--- src/rtl/bbox_update_ctrl.sv ---
// rtl/bbox_update_ctrl.sv - bounding-box staging, clamp and frame-synchronous commit controller
//
// Purpose:
//   Accepts detector bounding boxes over a valid/ready handshake, clamps them
//   to the frame, drops degenerate boxes, and stages the newest good box.
//   The staged box is committed to the output registers (with its centre)
//   only on entry to vertical blanking. A hold-off counter invalidates the
//   box after HOLD_FRAMES blanking periods without a fresh commit.
//
// Ports:
//   clk, reset_n            clock, synchronous active-low reset
//   det_valid/det_ready     detector result handshake
//   det_x_min..det_y_max    detected box edges (9 bit)
//   vblank                  vertical blanking level from timing generator
//   overlap_en              user superimpose enable
//   x_min..y_max            committed box edges
//   x_cen, y_cen            committed box centre
//   disable_overlap         1 = colouriser passes camera only
//   drop_cnt                saturating count of rejected boxes

module bbox_update_ctrl #(
  parameter int X_LIM       = 319,
  parameter int Y_LIM       = 239,
  parameter int HOLD_FRAMES = 8,
  parameter int CNT_W       = 4
) (
  input  logic       clk,
  input  logic       reset_n,
  input  logic       det_valid,
  output logic       det_ready,
  input  logic [8:0] det_x_min,
  input  logic [8:0] det_x_max,
  input  logic [8:0] det_y_min,
  input  logic [8:0] det_y_max,
  input  logic       vblank,
  input  logic       overlap_en,
  output logic [8:0] x_min,
  output logic [8:0] x_max,
  output logic [8:0] y_min,
  output logic [8:0] y_max,
  output logic [8:0] x_cen,
  output logic [8:0] y_cen,
  output logic       disable_overlap,
  output logic [7:0] drop_cnt
);

  localparam logic [8:0]     X_LIM_C = 9'(X_LIM);
  localparam logic [8:0]     Y_LIM_C = 9'(Y_LIM);
  localparam logic [CNT_W:0] HOLD_C  = (CNT_W+1)'(HOLD_FRAMES);
  localparam logic [CNT_W:0] ONE_C   = (CNT_W+1)'(1);

  typedef enum logic [1:0] {
    IDLE    = 2'd0,
    PENDING = 2'd1,
    CALC    = 2'd2,
    COMMIT  = 2'd3
  } state_t;

  state_t           state_q, state_d;
  logic             vblank_q, vblank_d;
  logic [8:0]       stg_x_min_q, stg_x_min_d;
  logic [8:0]       stg_x_max_q, stg_x_max_d;
  logic [8:0]       stg_y_min_q, stg_y_min_d;
  logic [8:0]       stg_y_max_q, stg_y_max_d;
  logic [8:0]       cen_x_q, cen_x_d;
  logic [8:0]       cen_y_q, cen_y_d;
  logic [8:0]       x_min_q, x_min_d;
  logic [8:0]       x_max_q, x_max_d;
  logic [8:0]       y_min_q, y_min_d;
  logic [8:0]       y_max_q, y_max_d;
  logic [8:0]       x_cen_q, x_cen_d;
  logic [8:0]       y_cen_q, y_cen_d;
  logic             box_valid_q, box_valid_d;
  logic [CNT_W-1:0] cnt_q, cnt_d;
  logic [7:0]       drop_cnt_q, drop_cnt_d;
  logic             disable_q, disable_d;

  logic             vb_rise;
  logic             xfer;
  logic             reject;
  logic [8:0]       cx_min, cx_max, cy_min, cy_max;
  logic [9:0]       sum_x, sum_y;
  logic [CNT_W:0]   cnt_inc;

  always_comb begin
    vb_rise   = vblank & ~vblank_q;
    // Blocking acceptance on the blanking edge keeps a late result from
    // slipping into the stage while the commit sequence is launched.
    det_ready = ((state_q == IDLE) || (state_q == PENDING)) & ~vb_rise;
    xfer      = det_valid & det_ready;

    cx_min = (det_x_min > X_LIM_C) ? X_LIM_C : det_x_min;
    cx_max = (det_x_max > X_LIM_C) ? X_LIM_C : det_x_max;
    cy_min = (det_y_min > Y_LIM_C) ? Y_LIM_C : det_y_min;
    cy_max = (det_y_max > Y_LIM_C) ? Y_LIM_C : det_y_max;
    reject = (cx_min >= cx_max) || (cy_min >= cy_max);

    // Centre from a 10-bit sum so 319+319 does not wrap before the shift.
    sum_x   = {1'b0, stg_x_min_q} + {1'b0, stg_x_max_q};
    sum_y   = {1'b0, stg_y_min_q} + {1'b0, stg_y_max_q};
    cnt_inc = {1'b0, cnt_q} + ONE_C;

    state_d     = state_q;
    vblank_d    = vblank;
    stg_x_min_d = stg_x_min_q;
    stg_x_max_d = stg_x_max_q;
    stg_y_min_d = stg_y_min_q;
    stg_y_max_d = stg_y_max_q;
    cen_x_d     = cen_x_q;
    cen_y_d     = cen_y_q;
    x_min_d     = x_min_q;
    x_max_d     = x_max_q;
    y_min_d     = y_min_q;
    y_max_d     = y_max_q;
    x_cen_d     = x_cen_q;
    y_cen_d     = y_cen_q;
    box_valid_d = box_valid_q;
    cnt_d       = cnt_q;
    drop_cnt_d  = drop_cnt_q;
    disable_d   = ~overlap_en | ~box_valid_q;

    if (xfer) begin
      if (reject) begin
        if (drop_cnt_q != 8'hFF) begin
          drop_cnt_d = drop_cnt_q + 8'd1;
        end
      end else begin
        stg_x_min_d = cx_min;
        stg_x_max_d = cx_max;
        stg_y_min_d = cy_min;
        stg_y_max_d = cy_max;
      end
    end

    case (state_q)
      IDLE: begin
        if (vb_rise) begin
          // A blanking edge with nothing staged ages the current box.
          if (box_valid_q) begin
            if (cnt_inc == HOLD_C) begin
              box_valid_d = 1'b0;
              cnt_d       = '0;
            end else begin
              cnt_d = cnt_inc[CNT_W-1:0];
            end
          end
        end else if (xfer && !reject) begin
          state_d = PENDING;
        end
      end
      PENDING: begin
        if (vb_rise) begin
          state_d = CALC;
        end
      end
      CALC: begin
        cen_x_d = sum_x[9:1];
        cen_y_d = sum_y[9:1];
        state_d = COMMIT;
      end
      COMMIT: begin
        x_min_d     = stg_x_min_q;
        x_max_d     = stg_x_max_q;
        y_min_d     = stg_y_min_q;
        y_max_d     = stg_y_max_q;
        x_cen_d     = cen_x_q;
        y_cen_d     = cen_y_q;
        box_valid_d = 1'b1;
        cnt_d       = '0;
        state_d     = IDLE;
      end
      default: state_d = IDLE;
    endcase
  end

  always_ff @(posedge clk) begin
    if (!reset_n) begin
      state_q     <= IDLE;
      vblank_q    <= 1'b1;
      stg_x_min_q <= '0;
      stg_x_max_q <= '0;
      stg_y_min_q <= '0;
      stg_y_max_q <= '0;
      cen_x_q     <= '0;
      cen_y_q     <= '0;
      x_min_q     <= '0;
      x_max_q     <= '0;
      y_min_q     <= '0;
      y_max_q     <= '0;
      x_cen_q     <= '0;
      y_cen_q     <= '0;
      box_valid_q <= 1'b0;
      cnt_q       <= '0;
      drop_cnt_q  <= '0;
      disable_q   <= 1'b1;
    end else begin
      state_q     <= state_d;
      vblank_q    <= vblank_d;
      stg_x_min_q <= stg_x_min_d;
      stg_x_max_q <= stg_x_max_d;
      stg_y_min_q <= stg_y_min_d;
      stg_y_max_q <= stg_y_max_d;
      cen_x_q     <= cen_x_d;
      cen_y_q     <= cen_y_d;
      x_min_q     <= x_min_d;
      x_max_q     <= x_max_d;
      y_min_q     <= y_min_d;
      y_max_q     <= y_max_d;
      x_cen_q     <= x_cen_d;
      y_cen_q     <= y_cen_d;
      box_valid_q <= box_valid_d;
      cnt_q       <= cnt_d;
      drop_cnt_q  <= drop_cnt_d;
      disable_q   <= disable_d;
    end
  end

  assign x_min           = x_min_q;
  assign x_max           = x_max_q;
  assign y_min           = y_min_q;
  assign y_max           = y_max_q;
  assign x_cen           = x_cen_q;
  assign y_cen           = y_cen_q;
  assign disable_overlap = disable_q;
  assign drop_cnt        = drop_cnt_q;

endmodule

--- config.mk ---
export PLATFORM = ihp-sg13g2
export DESIGN_NAME = bbox_update_ctrl
export DESIGN_NICKNAME = d
export VERILOG_FILES = /design/src/rtl/bbox_update_ctrl.sv
export SDC_FILE = /design/constraint.sdc
export NUM_CORES = 1
export LEC_CHECK = 0
export BUFFER_PORTS_ARGS = -buffer_cell sg13g2_buf_2
export CAP_MARGIN = 25
export CORE_MARGIN = 24
export CORE_UTILIZATION = 52
export CTS_BUF_LIST = sg13g2_buf_16
export CTS_CLUSTER_DIAMETER = 40
export CTS_CLUSTER_SIZE = 7
export DETAILED_ROUTE_END_ITERATION = 10
export PLACE_DENSITY = 0.88
export SYNTH_ARGS = -nofsm -noshare
export SYNTH_HDL_FRONTEND = slang
export SYNTH_SLANG_ARGS = --single-unit
--- constraint.sdc ---
create_clock -name clk -period 1.5 [get_ports clk]
set_input_delay 0.225 -clock clk [delete_from_list [all_inputs] [get_ports clk]]
set_output_delay 0.225 -clock clk [all_outputs]
set_load 0.01 [all_outputs]
# [Word level (Yosys, flattened, before mapping)]
# Index checks and enable logic that the tools add are counted.
[word_totals] ff_bits=125 latchBits=0 mem_bits_rw=0 mem_bits_ro=0 inputBits=41 out_inout_bits=64 wordCells=74 memories=0
[op_classes] add_sub_neg=4 multipliers=0 div_mod_pow=0 n_lt_le_gt_ge=6 eq_ne=10 shifts=0 muxes=16 bitwise_logic=9 n_reduce_logical=11
[op_table] cell="9-bit two-way mux" n=4
[op_table] cell="9-bit by 9-bit adder with 10-bit output" n=2
[op_table] cell="9-bit >= comparator" n=2
[op_table] cell="9-bit by 8-bit > comparator with 1-bit output (second input constant)" n=2
[op_table] cell="9-bit > comparator (second input constant)" n=2
[op_table] cell="4-bit two-way mux" n=3
[op_table] cell="3-bit AND reduction" n=3
[op_table] cell="8-bit by 1-bit adder with 8-bit output (second input constant)" n=1
[op_table] cell="2-bit != test (second input constant)" n=4
[op_table] cell="8-bit != test (second input constant)" n=1
[op_table] cell="2-bit one-hot mux with 4 select lines" n=1
[op_table] cell="4-bit one-hot mux with 2 select lines" n=1
[op_table] cell="2-bit two-way mux" n=3
[op_table] cell="4-bit by 1-bit adder with 5-bit output (second input constant)" n=1
[op_table] cell="5-bit by 4-bit equality test with 1-bit output (second input constant)" n=1
[op_table] cell="1-bit NOT" n=5
[op_table] cell="2-bit equality test (second input constant)" n=2
[op_table] cell="2-bit AND reduction" n=2
[op_table] cell="1-bit AND" n=3
[op_table] cell="1-bit two-way mux" n=3
[op_table] cell="2-bit by 1-bit equality test with 1-bit output (second input constant)" n=1
[op_table] cell="2-bit zero test" n=1
[op_table] cell="1-bit logical OR" n=2
[op_table] cell="2-bit by 1-bit != test with 1-bit output (second input constant)" n=1
[op_table] cell="5 further kinds" n=5

# [Longest topological paths before layout]
# Gate-level depths: netlist of run 1.
[logic_depth] word_depth=9 mapped_depth=11 depth_no_buf=8

# [Worst setup path before layout of run 1]
# No wires, ideal clock.
[synth_path] kind="input to register" startpoint="input port det_y_max[6]" endpoint="register drop_cnt_q[2], in the netlist drop_cnt[2]" setup_time_ns=0.122 arrival_time_ns=1.360 required_time_ns=1.378 setup_slack_ns=0.018 cell_stages=10 n_path_buf=2 cell_sequence="and3_2 > a21o_2 > buf_8 > o21ai_1 > a22oi_1 > or4_1 > and3_1 > buf_4 > nor3_1 > mux2_1"
[synth_between] elab_chain_cells=5
[synth_rtl] item="start, declared" line="34" rtl="input logic [8:0] det_y_max,"
[synth_rtl] item="9-bit by 8-bit > comparator with 1-bit output" line="95" rtl="cy_max = (det_y_max > Y_LIM_C) ? Y_LIM_C : det_y_max;"
[synth_rtl] item="9-bit two-way mux *" line="95"
[synth_rtl] item="9-bit >= comparator *" line="96" rtl="reject = (cx_min >= cx_max) || (cy_min >= cy_max);"
[synth_rtl] item="1-bit logical OR *" line="96"
[synth_rtl] item="3-bit AND reduction (no source line) *"
[synth_rtl] item="end signal, assigned" line="213" rtl="drop_cnt_q <= drop_cnt_d;"
[synth_rtl] item="end, declared" line="75" rtl="logic [7:0] drop_cnt_q, drop_cnt_d;"
# Every way passes the cells marked *; elsewhere a longest branch is shown, timed or not.
# A chain may end at the register's enable or synchronous reset.

# [Worst setup path in the final report of run 1]
[layout_path] startpoint="input port det_x_min[6]" endpoint="register drop_cnt_q[0], in the netlist drop_cnt[0]"
[layout_between] elab_chain_cells=5
[layout_rtl] item="start, declared" line="31" rtl="input logic [8:0] det_x_min,"
[layout_rtl] item="9-bit > comparator" line="92" rtl="cx_min = (det_x_min > X_LIM_C) ? X_LIM_C : det_x_min;"
[layout_rtl] item="9-bit two-way mux *" line="92"
[layout_rtl] item="9-bit >= comparator *" line="96"
[layout_rtl] item="1-bit logical OR *" line="96"
[layout_rtl] item="3-bit AND reduction (no source line) *"
# Marked as above.

==> results.yml, run 1 <==
placed_design:
  portBuffers: 102
  dp_cells: 998
  preCtsSetupSlack_ns: -0.1716
  dp_hpwl_mm: 18.80
  place.gp.congestion: 0.5030
synthesis:
  ys_types: 34
  yosysSeqAreaShare: 0.4934
  netlist_area_um2: 12010
  ys_seq_elements: 121
  netlist_instances: 742
  yosys_warnings: 1
  syn_area_per_cell_um2: 16.19
detailed_routing:
  num_vias: 5913
  drt_pass1_iterations: 5
  drc: 0
  drt_wl_total_mm: 25.48
  vias_per_cell: 5.557
  wl_per_cell_um: 23.95
  drt-initial-drc-count: 392
  ant_nets: 0
critical_path:
  worst_setup_path_start_kind: "primary input"
  cp_data_arrival_time_ns: 1.63
  cpMaxStageDelayCell: "o21ai_1"
  worstPathMaxFanout: 8
  cp_common_cell: "o21ai_1"
  regToRegEndpoint: "cen_x_q[5]$_SDFFE_PN0P_"
  r2r_cells: 9
  ff2ff_setup_slack_ns: 0.05
  crit_type: "in2reg"
  slowest_delay_ns: 0.20
  worst_setup_path_end_kind: "flop"
  path_cells: "buf_2 -> o21ai_1 -> nor2b_1 -> o21ai_1 -> o21ai_1 -> a21o_1 -> buf_1 -> and3_1 -> buf_2 -> nor2_1 -> mux2_1"
  r2r_start: "stg_x_min_q[0]$_SDFFE_PN0P_"
  cp.required_ns: 1.66
global_route:
  grt-busiest-layer: "Metal2"
  grt_use_metal2: 0.2189
  use_metal3: 0.1316
  grt_pass1_wl_mm: 39.19
  track_usage: 0.08525
  grt_antenna_before_repair: 0
  grt_pass1_vias: 5926
  grtUsagemetal4: 0
  grt_max_degree: 17
  overflow: 0
power:
  p_per_area_nw_per_um2: 686.4
  leakagePower_uw: 0.5155
  ir_drop_mv: 11.65
finish:
  drive_gt1_frac: 0.1908
  antennaDiodeCount: 0
  instances_no_fill: 1064
  nNetsFinal: 1100
  n_fill_cell: 930
  finish.utilization: 0.7319
  syn2layout_area_growth_pct: 36.21
floorplan:
  die-height_um: 200.0
  dieArea_um2: 40000
  initial_core_util: 0.5373
  coreArea_um2: 22360
  tap_cells: 0
  std_cell_rows: 39
  die_w_um: 200.0
  ios: 105
timing:
  finalCriticalPeriod_ns: 1.472
  finalHoldViolCount: 0
  tightest_slew_ns: 0.3082
  fin_ws_ns: 0.02763
  finalSetupViolCount: 0
  timing.final.crit_share: 0.9816
  slew_viol_final: 0
  rsz0062_at_grt: "yes"
  drv_fanout: 1
  fin_skew_ns: 0.005168
  max_freq_mhz: 679.2
  tns_ns: 0
  relSlewSlack: 0.8771
hold_path:
  hold_start: "overlap_en"
  hp-class: "in2reg"
  min_delay_worst_endpoint: "disable_overlap$_SDFF_PN1_"
  hold_depth: 2
outcome:
  violations: "max-fanout violations"
  status: "complete, but fails checks"
cts:
  cts-root-buf: "buf_16"
  htreeDepth: 5
  path_clk_slew_ns: 0.02
  clkSinkCount: 121
  clk_latency_ns: 0.28
  cts_tree: "built"
  cts_hold_buf: 0
  clockBufferDepth: 3
  cts_buffers: 49
flow_run:
  cap_violations: 0
[Yosys cell counts (all sizes together)]
cell,number,share of area
a21o,11,0.012
a21oi,59,0.045
a221oi,4,0.0048
a22oi,9,0.0081
and2,55,0.042
and3,6,0.0063
buf,62,0.052
dfrbpq,121,0.49
inv,29,0.013
mux2,32,0.048
nand2,96,0.058
nand2b,8,0.0060
nand3,31,0.023
nand3b,3,0.0032
nand4,4,0.0036
nor2,40,0.024
nor2b,21,0.016
nor3,31,0.037
nor4,3,0.0027
o21ai,74,0.056
or2,10,0.0076
or3,1,0.0011
or4,1,0.0012
tiehi,1,0.00060
tielo,1,0.00060
xnor2,22,0.027
xor2,7,0.0085
[where the power goes]
part / total (uW) / internal [uW] / switching (uW)
Combinational: 467 / 189 / 278
Sequential: 4510 / 4460 / 59.2
Clock: 6250 / 4730 / 1520
[critical path, delay by kind of cell]
family | cells | cell delay, ns
muxes | 1 | 0.13
buffers and inverters | 3 | 0.29
and+or+nand+nor | 3 | 0.42
AOI/OAI and AO/OA | 4 | 0.56
[stage by stage]
step | area [um^2] | hold WS (ns) | total power (uW)
after floorplan | 12890 | 0.2544 | 4832
after global placement | 13960 | 0.2627 | 4959
after detailed placement | 13960 | 0.2795 | 4975
after CTS | 16220 | 0.06871 | 11230
after global routing | 16370 | 0.06460 | 11490
final | 16370 | 0.09513 | 11230
[worst max-delay path by stage]
stage / startpoint / to / slack (ns) / cells past startpoint
floorplan: det_y_max[6] / drop_cnt[2]$_SDFFE_PN0P_ / 0.02 / 10
global placement: det_x_min[7] / stg_x_max_q[3]$_SDFFE_PN0P_ / -0.13 / 11
detailed placement: det_x_min[6] / stg_x_max_q[2]$_SDFFE_PN0P_ / -0.17 / 11
CTS: stg_x_min_q[1]$_SDFFE_PN0P_ / cen_x_q[5]$_SDFFE_PN0P_ / 0.04 / 8
global route: stg_x_min_q[2]$_SDFFE_PN0P_ / cen_x_q[5]$_SDFFE_PN0P_ / -0.02 / 9
finish: det_x_min[6] / drop_cnt[0]$_SDFFE_PN0P_ / 0.03 / 11
[layout by cell type, fill, tap and decap left out]
cell type and n:
or2_1 10, nor3_1 9, buf_1 87, buf_2 113, xor2_1 7, and2_1 55, dfrbpq_2 3, and3_1 5
nand3_1 31, a21o_1 10, tiehi 121, xnor2_1 22, dfrbpq_1 118, or4_1 1, a221oi_1 4, nand4_1 4
nor2b_1 20, inv_1 36, mux2_1 32, a21oi_2 5, nor4_1 2, buf_16 49, or3_1 1, buf_4 3
nand2b_1 8, nand2_1 96, nor4_2 1, o21ai_1 74, a21o_2 1, and3_2 1, buf_8 4, a22oi_1 9
nor2b_2 1, nor3_2 22, nor2_1 40, nand3b_1 3, tielo 2, a21oi_1 54
[final cells by class]
| class | count | area (um^2) | share of cell area |
|---|---|---|---|
| Clock buffer | 49 | 2223 | 0.1358 |
| Clock inverter | 7 | 38.10 | 0.002328 |
| Inverter | 29 | 157.9 | 0.009645 |
| Multi-Input combinational cell | 528 | 5327 | 0.3255 |
| Sequential cell | 121 | 5933 | 0.3625 |
| Tie cell | 123 | 892.7 | 0.05455 |
| Timing Repair Buffer | 207 | 1794 | 0.1096 |
[logic make-up (layout without fill, tap and decap cells)]
| kind of cell | after synthesis | after routing | synth area share |
|---|---|---|---|
| and+or+nand+nor | 310 | 310 | 0.2314 |
| AOI/OAI and AO/OA | 157 | 157 | 0.1256 |
| DFF | 121 | 121 | 0.4934 |
| buffers and inverters | 91 | 292 | 0.06509 |
| muxes | 32 | 32 | 0.04833 |
| xor gates and xnor gates | 29 | 29 | 0.03504 |
| other | 2 | 123 | 0.001208 |
[sequential cells by signal, indices dropped and copies added (netlist names), 4 cells and up]
signal and count:
x_max 9, stg_x_max_q 9, y_max 8, stg_y_min_q 8, drop_cnt 8, cen_y_q 9, y_min 8, stg_x_min_q 9
cnt_q 4, x_cen 9, y_cen 9, stg_y_max_q 8, cen_x_q 9, x_min 9
[routing by layer]
layer,routed length [um],vias to the layer above
Metal1,-,3082
Metal2,13870,2654
Metal3,10800,177
Metal4,816,0
Metal5,0,-
[what timing repair did]
action                                  in CTS  in global routing
setup buffers                                0                 10
gates resized for setup                      0                 11
endpoints found under the setup margin       0                 15
Note: power is estimated with default switching activity, not from simulation.
==> inputs of run 2 (changes only) <==
CORE_UTILIZATION = 60   (was 52)
MAX_ROUTING_LAYER = Metal4   (was unset)
PLACE_DENSITY = 0.95   (was 0.88)
clock period = 1.8 ns   (was 1.5 ns; I/O delays follow)
==> run 2 against run 1 <==
  * The flow still finishes with violations (max-fanout violations)
  * Sequential power shrank 16%
  * Wire length rose by 19%
  * Sequential share of layout area grew 0.99 points
  * Total power is 16% lower
  * Hold slack improved by 0.053 ns
  * Clock skew up 0.0025 ns
  * Sequential cell count unchanged
  * Utilization rose by 9.7 points
  * Setup slack improved by 0.11 ns
  * First-iteration DRC count rose by 49%
  * Die area is 10% lower
  * Largest cell class unchanged
  * Largest power group unchanged
==> results.yml, run 2 (synthesis results as in run 1) <==
cts:
  cts-root-buf: "buf_16"
  post_cts_resized: 0
  cts_tree: "built"
  cts_buffers: 49
  clkSinkCount: 121
  cts_setup_buffers: 0
  path_clk_slew_ns: 0.02
  cts_hold_buf: 0
  clk_latency_ns: 0.29
  htreeDepth: 5
  clockBufferDepth: 3
finish:
  drive_gt1_frac: 0.1804
  fin_area_um2: 15920
  syn2layout_area_growth_pct: 32.48
  finish.utilization: 0.8289
  nNetsFinal: 1056
  antennaDiodeCount: 0
  layout_common_cells: "121 x dfrbpq_1, 121 x tiehi, 109 x buf_2, 96 x nand2_1, 74 x o21ai_1"
timing:
  tightest_slew_ns: 0.3771
  finalCriticalPeriod_ns: 1.665
  rsz0062_at_grt: "no"
  timing.final.crit_share: 0.9249
  drv_fanout: 1
  relSlewSlack: 0.8496
  tns_ns: 0
  fin_skew_ns: 0.007630
  finalSetupViolCount: 0
  slew_viol_final: 0
  finalHoldViolCount: 0
  max_freq_mhz: 600.7
power:
  combPwrFrac: 0.039
  p_per_area_nw_per_um2: 591.3
  leakagePower_uw: 0.3584
  seqPwrFrac: 0.400
  clockPowerShare: 0.560
  ir_drop_mv: 6.992
  p_switching_uw: 1622
  swShare: 0.1724
  p_int_uw: 7790
critical_path:
  path_cells: "nand2_1 -> a221oi_1 -> nand3_1 -> a21oi_2 -> o21ai_1 -> and2_1 -> xnor2_1 -> a21oi_1"
  path_buf_inv: 0
  r2r_start: "stg_x_max_q[2]$_SDFFE_PN0P_"
  cpMaxStageDelayCell: "a221oi_1"
  worst_setup_path_start_kind: "flop"
  worstPathMaxFanout: 6
  regToRegEndpoint: "cen_x_q[6]$_SDFFE_PN0P_"
  slowest_delay_ns: 0.33
  worst_setup_path_end_kind: "flop"
  r2r_cells: 8
  ff2ff_setup_slack_ns: 0.14
  path_delay_family: "compound AO/OA/AOI/OAI gates"
  crit_type: "reg2reg"
  cp_data_arrival_time_ns: 1.82
  cp.required_ns: 1.95
hold_path:
  min_delay_worst_endpoint: "disable_overlap$_SDFF_PN1_"
  hp-class: "in2reg"
  hold_depth: 2
  hold_start: "overlap_en"
placed_design:
  portBuffers: 102
  place.gp.congestion: 0.6419
  dp_hpwl_mm: 18.68
  place_area_um2: 13660
detailed_routing:
  drt_wl_total_mm: 30.42
  drt-initial-drc-count: 585
  vias_per_cell: 6.355
  drc: 0
  wl_per_cell_um: 29.82
  num_vias: 6482
  ant_nets: 0
  drt_pass1_iterations: 5
global_route:
  track_usage: 0.1572
  grt_pass1_wl_mm: 46.56
  grt_antenna_before_repair: 0
  grt_max_degree: 17
  overflow: 0
  grt_pass1_vias: 6334
floorplan:
  initial_core_util: 0.6257
  die-height_um: 189.5
  ios: 105
  coreArea_um2: 19200
  tap_cells: 0
  std_cell_rows: 36
  dieArea_um2: 35910
  die_w_um: 189.5
flow_run:
  cap_violations: 0
outcome:
  violations: "max-fanout violations"
  status: "complete, but fails checks"
## run 2: power groups by stage
stage / sequential [uW] / combinational, uW / clock (uW)
5_1_grt: 3770 / 406 / 5420
3_3_place_gp: 3780 / 319 / 0
6_report: 3770 / 371 / 5280
2_1_floorplan: 3760 / 271 / 0
3_5_place_dp: 3780 / 332 / 0
4_1_cts: 3760 / 352 / 5280
## run 2: layout make-up
type	count	area, um^2
Inverter	29	157.9
Timing Repair Buffer	163	1388
Fill cell	617	3286
Clock inverter	7	38.10
Clock buffer	49	2223
Tie cell	123	892.7
Sequential cell	121	5928
Multi-Input combinational cell	528	5291
## run 2: worst max-delay path by stage
stage                                startpoint                          end  slack, ns  cells past startpoint
floorplan                          det_y_max[6]     drop_cnt[2]$_SDFFE_PN0P_       0.27                     10
global placement                   det_y_max[6]  stg_x_min_q[3]$_SDFFE_PN0P_       0.08                     12
detailed placement                 det_y_max[7]  stg_x_min_q[2]$_SDFFE_PN0P_       0.03                     11
CTS                 stg_x_max_q[2]$_SDFFE_PN0P_      cen_x_q[6]$_SDFFE_PN0P_       0.15                      8
global route        stg_x_max_q[2]$_SDFFE_PN0P_      cen_x_q[6]$_SDFFE_PN0P_       0.03                      8
finish              stg_x_max_q[2]$_SDFFE_PN0P_      cen_x_q[6]$_SDFFE_PN0P_       0.14                      8
## run 2: through the flow
| step | hold WS, ns | power, uW | instances | setup slack (ns) |
|---|---|---|---|---|
| 2_1_floorplan | 0.2544 | 4027 | 863 | 0.2731 |
| 3_3_place_gp | 0.2642 | 4100 | 963 | 0.07726 |
| 6_report | 0.1478 | 9413 | 1020 | 0.1352 |
| 3_5_place_dp | 0.2728 | 4115 | 964 | 0.02561 |
| 5_1_grt | 0.1313 | 9602 | 1020 | 0.02659 |
| 4_1_cts | 0.1305 | 9396 | 1020 | 0.1537 |
## run 2: routing by layer
metal | vias up | routed length [um] | global-route usage
Metal5 | - | 0 | -
Metal4 | 0 | 2598 | 0.009989
Metal3 | 418 | 11980 | 0.1533
Metal2 | 3062 | 15840 | 0.3095
Metal1 | 3002 | - | -
==> inputs of run 3 (changes only) <==
BUFFER_PORTS_ARGS = -buffer_cell sg13g2_buf_1   (was -buffer_cell sg13g2_buf_2)
==> run 3 against run 2 <==
  * The flow still finishes with violations (max-fanout violations)
  * Register-to-register slack got worse by 0.02 ns
  * Highest routed layer unchanged
  * Critical path depth is 5 higher
  * Sequential power is essentially flat
  * Setup slack worse by 0.067 ns
  * Non-clock buffer count up 6
  * Clock-buffer cell count is the same
  * Utilization fell by 0.69 points
  * Hold slack got worse by 0.014 ns
  * Sequential cell count unchanged
==> results.yml, run 3 (synthesis results as in run 1) <==
critical_path:
  worst_setup_path_start_kind: "primary input"
  ff2ff_setup_slack_ns: 0.12
  worst_setup_path_end_kind: "flop"
  cp_common_cell: "buf_1"
  cpMaxStageDelayCell: "buf_2"
  slowest_delay_ns: 0.16
  crit_type: "in2reg"
  cp_data_arrival_time_ns: 1.88
  path_cells: "buf_1 -> o21ai_1 -> buf_2 -> nand2b_1 -> a22oi_1 -> a21oi_1 -> a21o_1 -> nand4_1 -> buf_4 -> buf_1 -> buf_1 -> nand3_1 -> o21ai_1"
  worstPathMaxFanout: 7
  cp.required_ns: 1.94
detailed_routing:
  wl_metal4_mm: 2.898
  num_vias: 6531
  drt-initial-drc-count: 531
  wl_per_cell_um: 30.26
  vias_per_cell: 6.365
  ant_nets: 0
  drt_wl_total_mm: 31.05
  drc: 0
  drt_pass1_iterations: 4
  wirelength_metal2_mm: 15.85
  dr_wl_metal3_mm: 12.31
floorplan:
  initial_core_util: 0.6257
  die_w_um: 189.5
  std_cell_rows: 36
  die-height_um: 189.5
  tap_cells: 0
  ios: 105
  coreArea_um2: 19200
  dieArea_um2: 35910
power:
  ir_drop_mv: 6.560
  finalPower_uw: 9421
  leakagePower_uw: 0.3555
  p_per_area_nw_per_um2: 596.8
cts:
  clkSinkCount: 121
  post_cts_resized: 0
  cts_tree: "built"
  htreeDepth: 5
  cts-root-buf: "buf_16"
  clk_latency_ns: 0.29
  cts_setup_buffers: 0
  cts_hold_buf: 0
  path_clk_slew_ns: 0.02
  cts_buffers: 49
  clockBufferDepth: 3
timing:
  tns_ns: 0
  max_freq_mhz: 577.5
  timing.final.crit_share: 0.9620
  fin_skew_ns: 0.01448
  finalSetupViolCount: 0
  drv_fanout: 1
  relSlewSlack: 0.8545
  finalCriticalPeriod_ns: 1.732
  rsz0062_at_grt: "no"
  slew_viol_final: 0
  tightest_slew_ns: 0.3648
  finalHoldViolCount: 0
outcome:
  status: "complete, but fails checks"
  violations: "max-fanout violations"
global_route:
  grt_pass1_wl_mm: 47.86
  grt_max_degree: 17
  track_usage: 0.1614
  overflow: 0
  grt_antenna_before_repair: 0
  grt_pass1_vias: 6485
placed_design:
  place.gp.congestion: 0.6587
  dp_hpwl_mm: 18.35
  place_area_um2: 13520
  portBuffers: 102
  dp_cells: 970
finish:
  syn2layout_area_growth_pct: 31.38
  fin_area_um2: 15790
  instances_no_fill: 1026
  finish.utilization: 0.8220
  drive_gt1_frac: 0.08187
  layout_common_cells: "159 x buf_1, 121 x dfrbpq_1, 121 x tiehi, 96 x nand2_1, 74 x o21ai_1"
  final_common_cell: "buf_1"
  nNetsFinal: 1062
  antennaDiodeCount: 0
flow_run:
  cap_violations: 0
hold_path:
  hp-class: "in2reg"
==> run 3: changes by cell type in the layout (fill, tap and decap cells not counted) <==
| cell | change |
|---|---|
| buf_2 | -101 |
| buf_1 | +106 |
| buf_4 | +1 |
==> run 3: report_power, final <==
part,switching [uW],internal [uW]
Clock,1330,3950
Sequential,55.2,3710
Combinational,249,126
Total,1640,7780
==> run 3: area by class of cell <==
class	count	area, um^2
sequential	121	5928
multi-input combinational	528	5291
fill	640	3418
clock buffer	49	2223
timing repair buffer	169	1256
tie	123	892.7
inverter	29	157.9
clock inverter	7	38.10
==> run 3: worst paths after layout <==
check,start,end,depth (start not counted)
worst max-delay path,det_x_max[7],stg_y_min_q[0]$_SDFFE_PN0P_,13
worst min register to register,cnt_q[3]$_SDFFE_PN0P_,cnt_q[3]$_SDFFE_PN0P_,2
worst min-delay path,overlap_en,disable_overlap$_SDFF_PN1_,2
worst max register to register,stg_x_max_q[2]$_SDFFE_PN0P_,cen_x_q[6]$_SDFFE_PN0P_,8
==> run 3: worst max-delay path, delay by kind of cell <==
family          cells  cell delay (ns)
compound gates      5             0.61
simple gates        3             0.32
buf+inv             5             0.65
==> run 3: stage by stage <==
step,worst slack [ns],hold slack (ns)
2_1_floorplan,0.2731,0.2544
3_3_place_gp,0.06516,0.2667
3_5_place_dp,-0.05513,0.2736
4_1_cts,0.1079,0.1063
5_1_grt,0.01845,0.1042
6_report,0.06838,0.1336
==> run 3: metal layers <==
metal	vias up	part of all wire	global-route usage
Metal3	426	0.40	0.1559
Metal2	3078	0.51	0.3127
Metal1	3027	-	-
Metal4	0	0.093	0.01714
Metal5	-	0	-
